### src/rtl/cdc_hs_pkg.sv
// Shared types and default constants for the 4-phase CDC handshake transmitter.
package cdc_hs_pkg;

   localparam int DEF_DATA_WIDTH     = 8;
   localparam int DEF_SYNC_STAGES    = 2;
   localparam int DEF_TIMEOUT_CYCLES = 255;

   typedef enum logic [1:0] {
      ST_IDLE   = 2'd0,
      ST_REQ_HI = 2'd1,
      ST_REQ_LO = 2'd2
   } hs_state_e;

   // Bits needed to hold values 0..max_val inclusive.
   function automatic int cnt_width(input int max_val);
      return (max_val < 2) ? 1 : $clog2(max_val + 1);
   endfunction

endpackage

### src/rtl/ack_sync.sv
// Multi-flop synchronizer that brings the remote acknowledge into the local clock domain.
module ack_sync #(
   parameter int STAGES = 2
) (
   input  logic clk,
   input  logic n_rst,
   input  logic i_async,
   output logic o_sync
);

   logic [STAGES:0] w_chain;

   assign w_chain[0] = i_async;

   for (genvar gi = 0; gi < STAGES; gi++) begin : g_stage
      logic r_q;
      always_ff @(posedge clk or negedge n_rst) begin
         if (!n_rst) r_q <= 1'b0;
         else        r_q <= w_chain[gi];
      end
      assign w_chain[gi+1] = r_q;
   end

   assign o_sync = w_chain[STAGES];

endmodule

### src/rtl/cdc_hs_tx.sv
// Source side of a 4-phase req/ack handshake carrying one payload word per transfer.
// Optional watchdog with sticky timeout_err is built only when CDC_HS_TX_TIMEOUT_EN is defined.
module cdc_hs_tx
   import cdc_hs_pkg::*;
#(
   parameter int DATA_WIDTH     = DEF_DATA_WIDTH,
   parameter int SYNC_STAGES    = DEF_SYNC_STAGES,
   parameter int TIMEOUT_CYCLES = DEF_TIMEOUT_CYCLES
) (
   input  logic                  clk,
   input  logic                  n_rst,
   input  logic                  tx_valid,
   input  logic [DATA_WIDTH-1:0] tx_data,
   output logic                  tx_ready,
   output logic                  tx_done,
   output logic                  req_out,
   output logic [DATA_WIDTH-1:0] data_out,
   input  logic                  ack_in,
   output logic                  timeout_err
);

   if (SYNC_STAGES < 2 || SYNC_STAGES > 4 || TIMEOUT_CYCLES < 1) begin : g_bad_params
      $error("cdc_hs_tx: SYNC_STAGES must be 2..4 and TIMEOUT_CYCLES at least 1");
   end

   hs_state_e             r_state, w_state_next;
   logic                  r_req, w_req_next;
   logic                  r_done, w_done_next;
   logic [DATA_WIDTH-1:0] r_data, w_data_next;
   logic                  w_ack_s;
   logic                  w_ready;

   ack_sync #(
      .STAGES (SYNC_STAGES)
   ) u_ack_sync (
      .clk     (clk),
      .n_rst   (n_rst),
      .i_async (ack_in),
      .o_sync  (w_ack_s)
   );

   // A stale ack still high from a previous transfer blocks new accepts.
   assign w_ready = (r_state == ST_IDLE) && !w_ack_s;

   always_comb begin
      w_state_next = r_state;
      w_req_next   = r_req;
      w_data_next  = r_data;
      w_done_next  = 1'b0;
      case (r_state)
         ST_IDLE: begin
            if (tx_valid && w_ready) begin
               w_state_next = ST_REQ_HI;
               w_req_next   = 1'b1;
               w_data_next  = tx_data;
            end
         end
         ST_REQ_HI: begin
            if (w_ack_s) begin
               w_state_next = ST_REQ_LO;
               w_req_next   = 1'b0;
            end
         end
         ST_REQ_LO: begin
            if (!w_ack_s) begin
               w_state_next = ST_IDLE;
               w_done_next  = 1'b1;
            end
         end
         default: begin
            w_state_next = ST_IDLE;
            w_req_next   = 1'b0;
         end
      endcase
   end

   always_ff @(posedge clk or negedge n_rst) begin
      if (!n_rst) begin
         r_state <= ST_IDLE;
         r_req   <= 1'b0;
         r_done  <= 1'b0;
         r_data  <= '0;
      end else begin
         r_state <= w_state_next;
         r_req   <= w_req_next;
         r_done  <= w_done_next;
         r_data  <= w_data_next;
      end
   end

   assign tx_ready = w_ready;
   assign tx_done  = r_done;
   assign req_out  = r_req;
   assign data_out = r_data;

`ifdef CDC_HS_TX_TIMEOUT_EN
   localparam int             CW       = cnt_width(TIMEOUT_CYCLES);
   localparam logic [CW-1:0]  WD_LIMIT = CW'(TIMEOUT_CYCLES);

   logic [CW-1:0] r_wd_cnt, w_wd_cnt_next;
   logic          r_timeout_err;

   // Count saturates at the limit so a hung handshake cannot wrap back to zero.
   always_comb begin
      w_wd_cnt_next = r_wd_cnt;
      if (w_state_next != r_state)
         w_wd_cnt_next = '0;
      else if (r_state != ST_IDLE && r_wd_cnt != WD_LIMIT)
         w_wd_cnt_next = r_wd_cnt + 1'b1;
   end

   always_ff @(posedge clk or negedge n_rst) begin
      if (!n_rst) begin
         r_wd_cnt      <= '0;
         r_timeout_err <= 1'b0;
      end else begin
         r_wd_cnt <= w_wd_cnt_next;
         if (r_state != ST_IDLE && w_wd_cnt_next == WD_LIMIT)
            r_timeout_err <= 1'b1;
      end
   end

   assign timeout_err = r_timeout_err;
`else
   assign timeout_err = 1'b0;
`endif

endmodule

### config.mk
export PLATFORM = ihp-sg13g2
export DESIGN_NAME = cdc_hs_tx
export DESIGN_NICKNAME = d
export VERILOG_FILES = /design/src/rtl/cdc_hs_pkg.sv /design/src/rtl/ack_sync.sv /design/src/rtl/cdc_hs_tx.sv
export SDC_FILE = /design/constraint.sdc
export NUM_CORES = 1
export LEC_CHECK = 0
export ABC_AREA = 0
export ABC_CLOCK_PERIOD_IN_PS = 930
export BUFFER_PORTS_ARGS = -buffer_cell sg13g2_buf_4
export CORE_AREA = 25 25 88 91
export CTS_CLUSTER_SIZE = 7
export DETAILED_ROUTE_END_ITERATION = 10
export DIE_AREA = 0 0 113 116
export HOLD_SLACK_MARGIN = 0.08
export SKIP_LAST_GASP = 1
export SYNTH_ARGS = -nofsm -noshare
export SYNTH_HDL_FRONTEND = slang
export SYNTH_SLANG_ARGS = --single-unit
### constraint.sdc
create_clock -name clk -period 0.93 [get_ports clk]
set_clock_uncertainty 0.2 [all_clocks]
set_input_delay 0.0465 -clock clk [delete_from_list [all_inputs] [get_ports clk]]
set_output_delay 0.0465 -clock clk [all_outputs]
set_load 0.005 [all_outputs]
Word-level counts from Yosys, hierarchy flattened. Index checks and enable logic that the tools add are counted. Widths: inputs -> output; s select.

Register bits: 14.

Equality and inequality tests: 5. Muxes and demuxes: 9. Bitwise logic cells: 1. Reductions and logical operators: 7.

Operator list (number): $mux 2 (3); $pmux 2 s3 (1); $reduce_and 3->1 (2); $mux 1 (4); $ne 2x1->1 const B (2); $pmux 1 s3 (1); $eq 2x1->1 const B (1); $eq 2x2->1 const B (1); $logic_and 1x1->1 (2); $logic_not 2->1 (1); $ne 2x2->1 const B (1); $reduce_and 2->1 (1); $logic_not 1->1 (1); $not 1->1 (1).

Logic depth before layout (Yosys ltp). Gate-level depths: netlist of run 1.

Word-level depth: 5. Gate-level depth with buffers: 3. Mapped depth without buffers: 3.

By module. From an unflattened synthesis of run 1, not the netlist that was laid out.

Cell total of the unflattened synthesis: 37. Area total of the unflattened synthesis: 967.1 um^2.

By module, submodules not included: cdc_hs_tx (times used 1, cells each 35, area an instance 869.1 um^2); ack_sync (times used 1, cells each 2, area an instance 98.0 um^2).

Worst setup path before layout of run 1. Ideal clock, no wire load.

Path type: register to register. Start point: register r_state[0]. End point: register r_data[0] (netlist: data_out[0]). Data arrival time: 0.572 ns. Slack: 0.040 ns. Stages on the path, launching flop included: 4. Buffers on the path: 0. Cell sequence: dfrbpq_1 nor2b_2 nand2_2 mux2_1.

Longest elaborated chain between the ends: 4.

Ends and longest elaborated chain: start, declared (line cdc_hs_tx.sv:26) `hs_state_e r_state, w_state_next;`; start signal, assigned (line cdc_hs_tx.sv:84) `r_state <= w_state_next;`; $logic_not 2->1 * (line cdc_hs_tx.sv:43, cdc_hs_tx.sv:50); $logic_and 1x1->1 (line cdc_hs_tx.sv:43) `assign w_ready = (r_state == ST_IDLE) && !w_ack_s;`; $logic_and 1x1->1 (line cdc_hs_tx.sv:52) `if (tx_valid && w_ready) begin`; $reduce_and 2->1 (no source line) *; end signal, assigned (line cdc_hs_tx.sv:87) `r_data <= w_data_next;`; end, declared (line cdc_hs_tx.sv:29) `logic [DATA_WIDTH-1:0] r_data, w_data_next;`.

Mark *: on every way between the ends. The rest lies on a longest branch, timed or not. A chain may end at the register's enable or synchronous reset.

Final worst setup path of run 1.
Start point: register r_state[0]. End point: register r_state[1].

Longest elaborated chain between the ends: 5.

Ends and longest elaborated chain (line): $logic_not 2->1 (cdc_hs_tx.sv:43, cdc_hs_tx.sv:50); $logic_and 1x1->1 (cdc_hs_tx.sv:43); $logic_and 1x1->1 (cdc_hs_tx.sv:52); $ne 2x1->1 (no source line); $reduce_and 3->1 (no source line).

Several ways; a longest one is shown, not always the timed one.

==> flow_summary.json, run 1 <==
{
  "insertion_delay_ps": 170,
  "ff_latch_area_um2": 689,
  "p_leak_nw": 166,
  "fin_crit_sh_pct": 97.7,
  "drv_fanout": 0,
  "post-place-cells": 65,
  "cp.required_ps": 790,
  "wl_mm": 2.03,
  "hold_path_depth": 3,
  "ir_drop_mv": 5.75,
  "cts_buffer_depth": 2,
  "worstSetupPathType": "register to register",
  "wl_per_cell_um": 25.1,
  "root_buffer": "buf_2",
  "place.gp.congestion": 0.509,
  "drtIter0Drc": 25,
  "crit_fanout": 3,
  "finalHoldViolations": 1,
  "overflow": 0,
  "dieArea_um2": 13100,
  "die_h_um": 116,
  "synth_area_leaders": "dfrbpq_1 (71%), mux2_1 (15%), nor3_1 (1.9%)",
  "placed_area_um2": 1350,
  "synthDominantCellAreaShare_pct": 70.9,
  "num_rows": 17,
  "netlist_top_cells_count": "dfrbpq_1 (14), mux2_1 (8), inv_1 (2), nor3_1 (2), o21ai_1 (2)",
  "r2r-start": "r_state[0]",
  "die_width_um": 113,
  "firstDrtPassIters": 2,
  "maxCapViolCount": 0,
  "dp_hpwl_mm": 1.65,
  "drc_errors": 0,
  "nFillCells": 239,
  "cts_buffers": 3,
  "avgSynthCellArea_um2": 26.1,
  "fin_util_pct": 40.2,
  "routed-via-count": 376,
  "viasPerCell": 4.64,
  "startpoint": "r_state[0]",
  "placement.io_buffers": 22,
  "yosysTopAreaCell": "dfrbpq_1",
  "max_slew.worst_pin.slew_ps": 118,
  "layout-drive-gt1-share_pct": 43.2,
  "ctsHoldBuffers": 11,
  "clkTransAtPathRegs_ps": 70,
  "min_delay_worst_endpoint": "r_state[0]",
  "fin_cells": 81,
  "timing.setup.tns_ps": 0,
  "max_slew_margin_pct": 95.3,
  "syn_to_final_growth_pct": 66.8,
  "start_util_pct": 24.1,
  "synth.most_common_cell": "dfrbpq_1",
  "finalSetupViolCount": 0,
  "hold_path_class": "input pin to register",
  "cts_max_level": 1,
  "ys_seq_elements": 14,
  "grt_pass1_vias": 436,
  "synthCells": 37,
  "rsz0062_at_grt": "yes",
  "multiInputGateArea_um2": 263,
  "netlist_area_um2": 967,
  "r2r_cells": 4,
  "grt_max_degree": 9,
  "regToRegSetupSlack_ps": 20,
  "ys_warn_count": 1,
  "holdWs_ps": -151,
  "arrival_ps": 770,
  "grt_pass1_wl_mm": 3.09,
  "ys_seq_area_share_pct": 70.9,
  "clock-sinks": 14,
  "nNetsFinal": 95,
  "r2r-end": "r_state[1]",
  "synthesis.nets": 49,
  "core_um2": 4010,
  "grt_use_total_pct": 2.33,
  "antenna_found_initial": 0,
  "cts_tree": "built",
  "num_tap_cells": 0,
  "fmax_mhz": 1100,
  "antenna_left": 0,
  "ioPinCount": 24,
  "power.density_nw_per_um2": 948,
  "final_max_slew_viol_count": 0,
  "synth_flop_cell": "dfrbpq_1",
  "synth_cell_types": 14,
  "hold_start": "tx_valid",
  "violations": "hold timing",
  "antennaDiodeCount": 0,
  "cp-end-kind": "register",
  "fin_area_um2": 1610,
  "outcome": "finished with violations",
  "cp-start-kind": "register",
  "layout_min_cycle_time_ps": 909
}
-- layout by cell type (no fill, tap or decap) --
cell,synthesis,layout
xor2_1,1,1
nor2b_2,1,1
and2_1,1,1
dfrbpq_1,14,12
buf_8,0,3
dlygate4sd3_1,0,11
nand2_2,1,1
buf_2,0,4
buf_1,1,5
inv_1,2,2
nor3_1,2,1
nor3_2,0,1
mux2_1,8,8
nor2b_1,1,1
buf_4,0,22
dfrbpq_2,0,2
o21ai_1,2,2
nor2_2,1,1
tielo,1,1
nor2_1,1,1
-- sequential cells by signal, summed over array words and instances (netlist names) --
register / flops
req_out: 1
r_state: 2
data_out: 8
tx_done: 1
u_ack_sync.o_sync: 1
u_ack_sync.g_stage.r_q: 1
-- cell families (layout without fill, tap and decap cells) --
kind of cell              after synthesis  in the layout  synth area share (%)
DFF                                    14             14                  70.9
muxes                                   8              8                  15.0
and+or+nand+nor                         8              8                  8.07
buffers and inverters                   3             47                  1.88
AOI/OAI and AO/OA                       2              2                  1.88
other                                   1              1                 0.750
xor gates and xnor gates                1              1                  1.50
-- layer usage --
metal | routed length [um] | global-route usage [%] | up-vias
Metal5 | 0 | 0 | -
Metal4 | 2 | 0 | 0
Metal3 | 985 | 4.03 | 2
Metal2 | 1040 | 5.41 | 154
Metal1 | - | - | 220
-- stage by stage --
step / total power [mW] / hold slack (ps) / setup slack [ps]
2_1_floorplan: 1.11 / -121 / 39.9
3_3_place_gp: 1.32 / -61.3 / 89.2
3_5_place_dp: 1.33 / -61.4 / 69.6
4_1_cts: 1.53 / -160 / 0.891
5_1_grt: 1.61 / -166 / -20.9
6_report: 1.53 / -151 / 21.0
-- worst max-delay path: stages (launching register included) --
cell	delay, ps
dfrbpq_2	220
buf_8	70
buf_1	90
xor2_1	120
and2_1	100
-- power by group --
part / switching [mW] / total, mW / internal [mW]
Sequential: 0.0484 / 1.01 / 0.963
Clock: 0.105 / 0.170 / 0.0647
Combinational: 0.0962 / 0.347 / 0.251
Total: 0.249 / 1.53 / 1.28
-- worst max-delay path by stage --
stage / to / slack [ps] / cells past startpoint
after detailed placement: r_state[1] / 70 / 3
final: r_state[1] / 20 / 4
after CTS: tx_ready / 0.9 / 3
after global routing: r_state[1] / -20 / 4
after global placement: data_out[2] / 90 / 4
after floorplan: data_out[0] / 40 / 3
-- final cells by class --
type,count,area share [%]
Inverter,2,0.675
Timing Repair Buffer,42,38.1
Multi-Input combinational cell,19,16.3
Tie cell,1,0.450
Sequential cell,14,42.7
Clock buffer,3,1.69
-- what timing repair did --
item                                   4_1_cts  5_1_grt
cloned                                       0        0
resized for setup                            4        3
endpoints found under the hold margin       26        5
setup endpoints to repair                    1        7
pin swaps                                    0        1
setup buffers                                0        2
Note: power is estimated with default switching activity, not from simulation.
==> inputs of run 2 (changes only) <==
--- a/config.mk
+++ b/config.mk
@@ -13,7 +13,9 @@
 export DETAILED_ROUTE_END_ITERATION = 10
 export DIE_AREA = 0 0 113 116
 export HOLD_SLACK_MARGIN = 0.08
+export MAX_ROUTING_LAYER = Metal4
 export SKIP_LAST_GASP = 1
 export SYNTH_ARGS = -nofsm -noshare
 export SYNTH_HDL_FRONTEND = slang
+export SYNTH_HIERARCHICAL = 1
 export SYNTH_SLANG_ARGS = --single-unit
==> run 2 against run 1 <==
Effect of this change:
- the run now ends clean
- total power is 0.41% lower
- combinational power is 5% lower
- final area is 2.0% lower
- utilization is 0.81 points lower
- register-to-register slack worse by 20 ps
- maximum frequency is 2.0% lower
- cell count is 2.5% lower
- clock power is 5% higher
- critical endpoint is now data_out[1]
- highest routed layer unchanged
==> flow_summary.json, run 2 <==
{
  "power.density_nw_per_um2": 963,
  "r2r_cells": 4,
  "post-place-ws_ps": 17.6,
  "avgSynthCellArea_um2": 26.1,
  "ys_warn_count": 4,
  "ioPinCount": 24,
  "synth.most_common_cell": "dfrbpq_1",
  "core_um2": 4010,
  "max_slew_margin_pct": 95.4,
  "fin_util_pct": 39.4,
  "drtIter0Drc": 25,
  "r2r-end": "data_out[1]",
  "cts_buffers": 3,
  "dp_hpwl_mm": 1.60,
  "nFillCells": 247,
  "viasPerCell": 4.84,
  "final_cell_mix": "buf_4 (21), dlygate4sd3_1 (12), dfrbpq_1 (11)",
  "firstDrtPassIters": 2,
  "yosysTopAreaCell": "dfrbpq_1",
  "cts_buffer_depth": 2,
  "nNetsFinal": 93,
  "placement.io_buffers": 22,
  "grt_pass1_vias": 455,
  "min_delay_worst_endpoint": "u_ack_sync/g_stage[0].r_q",
  "wl_metal3_um": 984,
  "crit_fanout": 8,
  "cts_max_level": 1,
  "synthDominantCellAreaShare_pct": 70.9,
  "grt_pass1_wl_mm": 2.92,
  "wl_metal2_um": 963,
  "place.gp.congestion": 0.646,
  "die_width_um": 113,
  "maxCapViolCount": 0,
  "drc_errors": 0,
  "rsz0062_at_grt": "yes",
  "clock-sinks": 14,
  "clkTransAtPathRegs_ps": 70,
  "start_util_pct": 24.1,
  "antennaDiodeCount": 0,
  "antenna_found_initial": 0,
  "drv_fanout": 0,
  "ir_drop_mv": 5.13,
  "ys_seq_area_share_pct": 70.9,
  "root_buffer": "buf_2",
  "netlist_area_um2": 967,
  "hold_start": "ack_in",
  "fin_crit_sh_pct": 99.7,
  "num_rows": 17,
  "cts_tree": "built",
  "netlist_top_cells_count": "dfrbpq_1 (14), mux2_1 (8)",
  "overflow": 0,
  "wl_metal4_um": 7,
  "wl_per_cell_um": 24.7,
  "cts_setup_buffers": 0,
  "setup_slack_ps": 2.53,
  "dieArea_um2": 13100,
  "cp.required_ps": 790,
  "fmax_mhz": 1080,
  "synthesis.nets": 49,
  "insertion_delay_ps": 170,
  "synthCells": 37,
  "syn_to_final_growth_pct": 63.4,
  "final_max_slew_viol_count": 0,
  "max_slew.worst_pin.slew_ps": 116,
  "synth_area_leaders": "dfrbpq_1 (71%), mux2_1 (15%), nor2b_1 (1.9%)",
  "synth_flop_cell": "dfrbpq_1",
  "hold_path_class": "input pin to register",
  "hold_path_depth": 2,
  "arrival_ps": 790,
  "p_leak_nw": 165,
  "layout-drive-gt1-share_pct": 41.8,
  "num_tap_cells": 0,
  "ys_seq_elements": 14,
  "final_common_cell": "buf_4",
  "routed-via-count": 382,
  "die_h_um": 116,
  "r2r-start": "u_ack_sync/o_sync",
  "cp-end-kind": "register",
  "layout_min_cycle_time_ps": 927,
  "wl_mm": 1.96,
  "largest_reg_flops": 8,
  "finalHoldViolations": 0,
  "antenna_left": 0,
  "grt_max_degree": 9,
  "outcome": "finished clean",
  "grt_use_total_pct": 3.01,
  "holdWs_ps": 131,
  "fin_area_um2": 1580,
  "cp-start-kind": "register",
  "synth_cell_types": 13,
  "regToRegSetupSlack_ps": 3,
  "placed_area_um2": 1340,
  "worstSetupPathType": "register to register",
  "finalSetupViolCount": 0
}
run 2: cells by family after synthesis:
kind of cell / share of synthesized area (%)
flip-flops: 70.9
multiplexers: 15.0
AND/OR/NAND/NOR: 8.07
buffers and inverters: 1.88
AO/OA/AOI/OAI: 1.88
XOR/XNOR: 1.50
other: 0.750
run 2: report_power, final:
part | total, mW | internal (mW) | switching [mW]
combinational | 0.329 | 0.240 | 0.0890
clock | 0.179 | 0.0650 | 0.114
sequential | 1.01 | 0.965 | 0.0485
total | 1.52 | 1.27 | 0.251
run 2: worst max-delay path, cell delays in order, from the launching register on:
cell and delay (ps):
dfrbpq_2 210, nor3_2 110, nand2_2 70, buf_8 100, mux2_1 130
run 2: what timing repair did:
action,in CTS,in global routing
endpoints found under the hold margin,26,0
setup endpoints to repair,4,9
gates resized for setup,0,3
hold buffers,12,0
pin swaps,1,1
run 2: through the flow:
stage	cells	setup TNS, ps	total power [mW]
after floorplan	37	-36.2	1.11
final	79	0	1.52
after global routing	79	-192	1.59
after global placement	64	0	1.32
after CTS	79	-7.85	1.53
after detailed placement	64	0	1.33
run 2: layout make-up:
cell class / instances / area [um^2] / share of cell area (%)
repair buffers: 40 / 588 / 37.2
tie cells: 1 / 7.26 / 0.459
inverters: 2 / 10.9 / 0.689
flip-flops and latches: 14 / 691 / 43.7
clock buffers: 3 / 27.2 / 1.72
multi-input cells: 19 / 256 / 16.2
run 2: worst max path at each step:
stage | slack, ps | start | cells past startpoint | end
after global placement | 40 | r_state[1] | 4 | data_out[6]
after floorplan | -5 | r_state[1] | 3 | data_out[0]
after CTS | -4 | r_state[0] | 4 | data_out[1]
final | 3 | u_ack_sync/o_sync | 4 | data_out[1]
after global routing | -30 | r_state[1] | 4 | data_out[5]
after detailed placement | 20 | u_ack_sync/o_sync | 4 | data_out[5]
run 2: layer usage:
layer	part of all wire, %	GRT usage [%]	vias to the layer above
Metal4	0.36	0	0
Metal1	-	-	217
Metal5	0	-	-
Metal2	49	4.64	163
Metal3	50	4.12	2
==> inputs of run 3 (changes only) <==
--- a/config.mk
+++ b/config.mk
@@ -5,13 +5,13 @@
 export SDC_FILE = /design/constraint.sdc
 export NUM_CORES = 1
 export LEC_CHECK = 0
-export ABC_AREA = 0
+export ABC_AREA = 1
 export ABC_CLOCK_PERIOD_IN_PS = 930
-export BUFFER_PORTS_ARGS = -buffer_cell sg13g2_buf_4
 export CORE_AREA = 25 25 88 91
 export CTS_CLUSTER_SIZE = 7
 export DETAILED_ROUTE_END_ITERATION = 10
 export DIE_AREA = 0 0 113 116
+export DONT_BUFFER_PORTS = 1
 export HOLD_SLACK_MARGIN = 0.08
 export MAX_ROUTING_LAYER = Metal4
 export SKIP_LAST_GASP = 1
==> run 3 against run 2 <==
Effect of this change:
- the flow now finishes with violations (hold timing)
- first-iteration DRC count is 92% higher
- routed wire length up 15%
- sequential power rose by 5%
- highest routed layer unchanged
- non-clock buffer count down 18
- utilization down 5.2 points
- global-route usage grew 0.37 points
- via count rose by 14%
- die area unchanged
- combinational power fell by 36%
==> flow_summary.json, run 3 <==
{
  "crit_buf_inv": 2,
  "layout-drive-gt1-share_pct": 28.2,
  "largest_reg_flops": 8,
  "dieArea_um2": 13100,
  "start_util_pct": 26.1,
  "setup_slack_ps": 17.4,
  "multiInputGateArea_um2": 337,
  "cp-start-kind": "input pin",
  "crit_family": "buffers and inverters",
  "ff_latch_area_um2": 689,
  "maxCapViolCount": 0,
  "avgSynthCellArea_um2": 18.3,
  "drc_errors": 0,
  "layout_min_cycle_time_ps": 913,
  "grt_pass1_wl_mm": 3.31,
  "antenna_found_initial": 0,
  "finalSetupViolCount": 0,
  "drv_fanout": 0,
  "ys_seq_area_share_pct": 65.6,
  "wl_metal3_mm": 1.07,
  "die_h_um": 116,
  "dp_hpwl_mm": 1.73,
  "synthCells": 57,
  "p_leak_nw": 172,
  "synthDominantCellAreaShare_pct": 65.6,
  "max_stage_delay_ps": 370,
  "violations": "hold timing",
  "num_rows": 17,
  "ys_warn_count": 4,
  "synth_flop_cell": "dfrbpq_1",
  "cts_buffers": 3,
  "synth.most_common_cell": "nand2_1",
  "rsz0062_at_grt": "yes",
  "max_slew.worst_pin.slew_ps": 230,
  "synthesis.nets": 69,
  "placement.io_buffers": 0,
  "routed-via-count": 434,
  "clock-sinks": 14,
  "antenna_left": 0,
  "max_slew_margin_pct": 90.8,
  "synth_cell_types": 14,
  "drtIter0Drc": 48,
  "holdWs_ps": -218,
  "final_cell_mix": "dfrbpq_1 (12), dlygate4sd3_1 (12), nand2_2 (11)",
  "outcome": "finished with violations",
  "firstDrtPassIters": 2,
  "ys_seq_elements": 14,
  "p_total_mw": 1.45,
  "clkPwrFrac_pct": 12.1,
  "power.density_nw_per_um2": 1060,
  "viasPerCell": 5.56,
  "yosysTopAreaCell": "dfrbpq_1",
  "cts_max_level": 1,
  "p_int_mw": 1.16,
  "ioPinCount": 24,
  "antennaDiodeCount": 0,
  "cts_tree": "built",
  "critical_path.cell_chain": "dlygate4sd3_1 -> dlygate4sd3_1",
  "combPwrFrac_pct": 14.6,
  "wl_metal2_mm": 1.17,
  "grt_use_total_pct": 3.38,
  "grt_max_degree": 15,
  "crit_fanout": 1,
  "wl_per_cell_um": 28.9,
  "nNetsFinal": 92,
  "nFillCells": 263,
  "die_width_um": 113,
  "overflow": 0,
  "ir_drop_mv": 4.68,
  "fin_area_um2": 1370,
  "fin_crit_sh_pct": 98.1,
  "wl_metal4_um": 13,
  "post-place-cells": 61,
  "grt_pass1_vias": 480,
  "netlist_area_um2": 1050,
  "netlist_top_cells_count": "nand2_1 (18), dfrbpq_1 (14), nand4_1 (8)",
  "clkTransAtPathRegs_ps": 70,
  "final_max_slew_viol_count": 0,
  "cts_setup_buffers": 0,
  "critPathSlowestCell": "dlygate4sd3_1",
  "cts_buffer_depth": 2,
  "post-place-ws_ps": 14.9,
  "core_um2": 4010,
  "fmax_mhz": 1100,
  "cp-end-kind": "register",
  "worstSetupPathType": "input pin to register",
  "place.gp.congestion": 0.608,
  "critPathMostFrequentCell": "dlygate4sd3_1",
  "fin_cells": 78,
  "seqPwrFrac_pct": 73.3,
  "switching_share_pct": 19.9,
  "num_tap_cells": 0,
  "synth_area_leaders": "dfrbpq_1 (66%), nand2_1 (13%), nand4_1 (8.3%)",
  "insertion_delay_ps": 170,
  "placed_area_um2": 1070,
  "syn_to_final_growth_pct": 31.1,
  "root_buffer": "buf_2",
  "hold_path_class": "input pin to register",
  "wl_mm": 2.26,
  "cp.required_ps": 790,
  "power.switching_uw": 288,
  "finalHoldViolations": 10,
  "arrival_ps": 780,
  "ctsHoldBuffers": 12
}
[run 3: cell count changes in the layout (fill, tap and decap cells not counted), sizes merged, moves of 2 or more]
cell	delta
nor2b	-2
a21oi	+2
nand4	+8
buf	-18
nand2	+17
inv	+2
mux2	-8
[run 3: cells by family after synthesis]
group / after synthesis / share of synthesized area, %
flip-flops: 14 / 65.6
other: 1 / 0.694
buffers and inverters: 8 / 5.90
AND/OR/NAND/NOR: 30 / 24.3
AO/OA/AOI/OAI: 4 / 3.47
[run 3: final timing paths]
check	from	to	slack, ps	cells past startpoint
worst min register to register	data_out[0]	data_out[0]	120	2
worst max-delay path	ack_in	u_ack_sync/g_stage[0].r_q	20	2
min in group asynchronous	n_rst	r_state[0]	370	2
worst min-delay path	tx_valid	data_out[5]	-220	2
max in group asynchronous	n_rst	data_out[3]	90	2
worst max register to register	r_state[0]	data_out[6]	30	5
[run 3: metal layers]
metal	GRT usage, %	part of all wire, %	up-vias
Metal5	-	0	-
Metal1	-	-	244
Metal4	0	0.58	0
Metal2	5.56	52	188
Metal3	4.34	48	2
[run 3: power groups by stage]
stage	clock network (mW)	logic [mW]	registers, mW
finish	0.175	0.212	1.06
CTS	0.187	0.176	1.06
detailed placement	0	0.136	1.08
floorplan	0	0.0990	1.04
global placement	0	0.131	1.08
global route	0.202	0.239	1.08
[run 3: repair_timing]
| item | in CTS | in global routing |
|---|---|---|
| resized for setup | 1 | 18 |
| gates cloned | 0 | 0 |
| endpoints found under the hold margin | 26 | 10 |
| setup endpoints to repair | 2 | 11 |
| pin swaps | 0 | 3 |
[run 3: worst reg2reg max path, stage delays in order, from the launching register on]
cell	delay, ps
dfrbpq_2	210
nor2_2	70
nand3_1	120
buf_4	120
nand2_1	40
nand2_1	40
[run 3: stage by stage]
| stage | util, % | TNS [ps] | hold slack, ps |
|---|---|---|---|
| global route | 34.2 | -349 | -232 |
| detailed placement | 26.6 | 0 | -121 |
| CTS | 32.2 | 0 | -228 |
| finish | 34.2 | 0 | -218 |
| global placement | 26.6 | 0 | -121 |
| floorplan | - | 0 | -121 |
[run 3: cell type report]
cell class / count / area share, %
clock buffer: 3 / 1.99
inverter: 4 / 1.59
multi-input combinational: 34 / 24.6
sequential: 14 / 50.3
tie: 1 / 0.530
timing repair buffer: 22 / 20.9
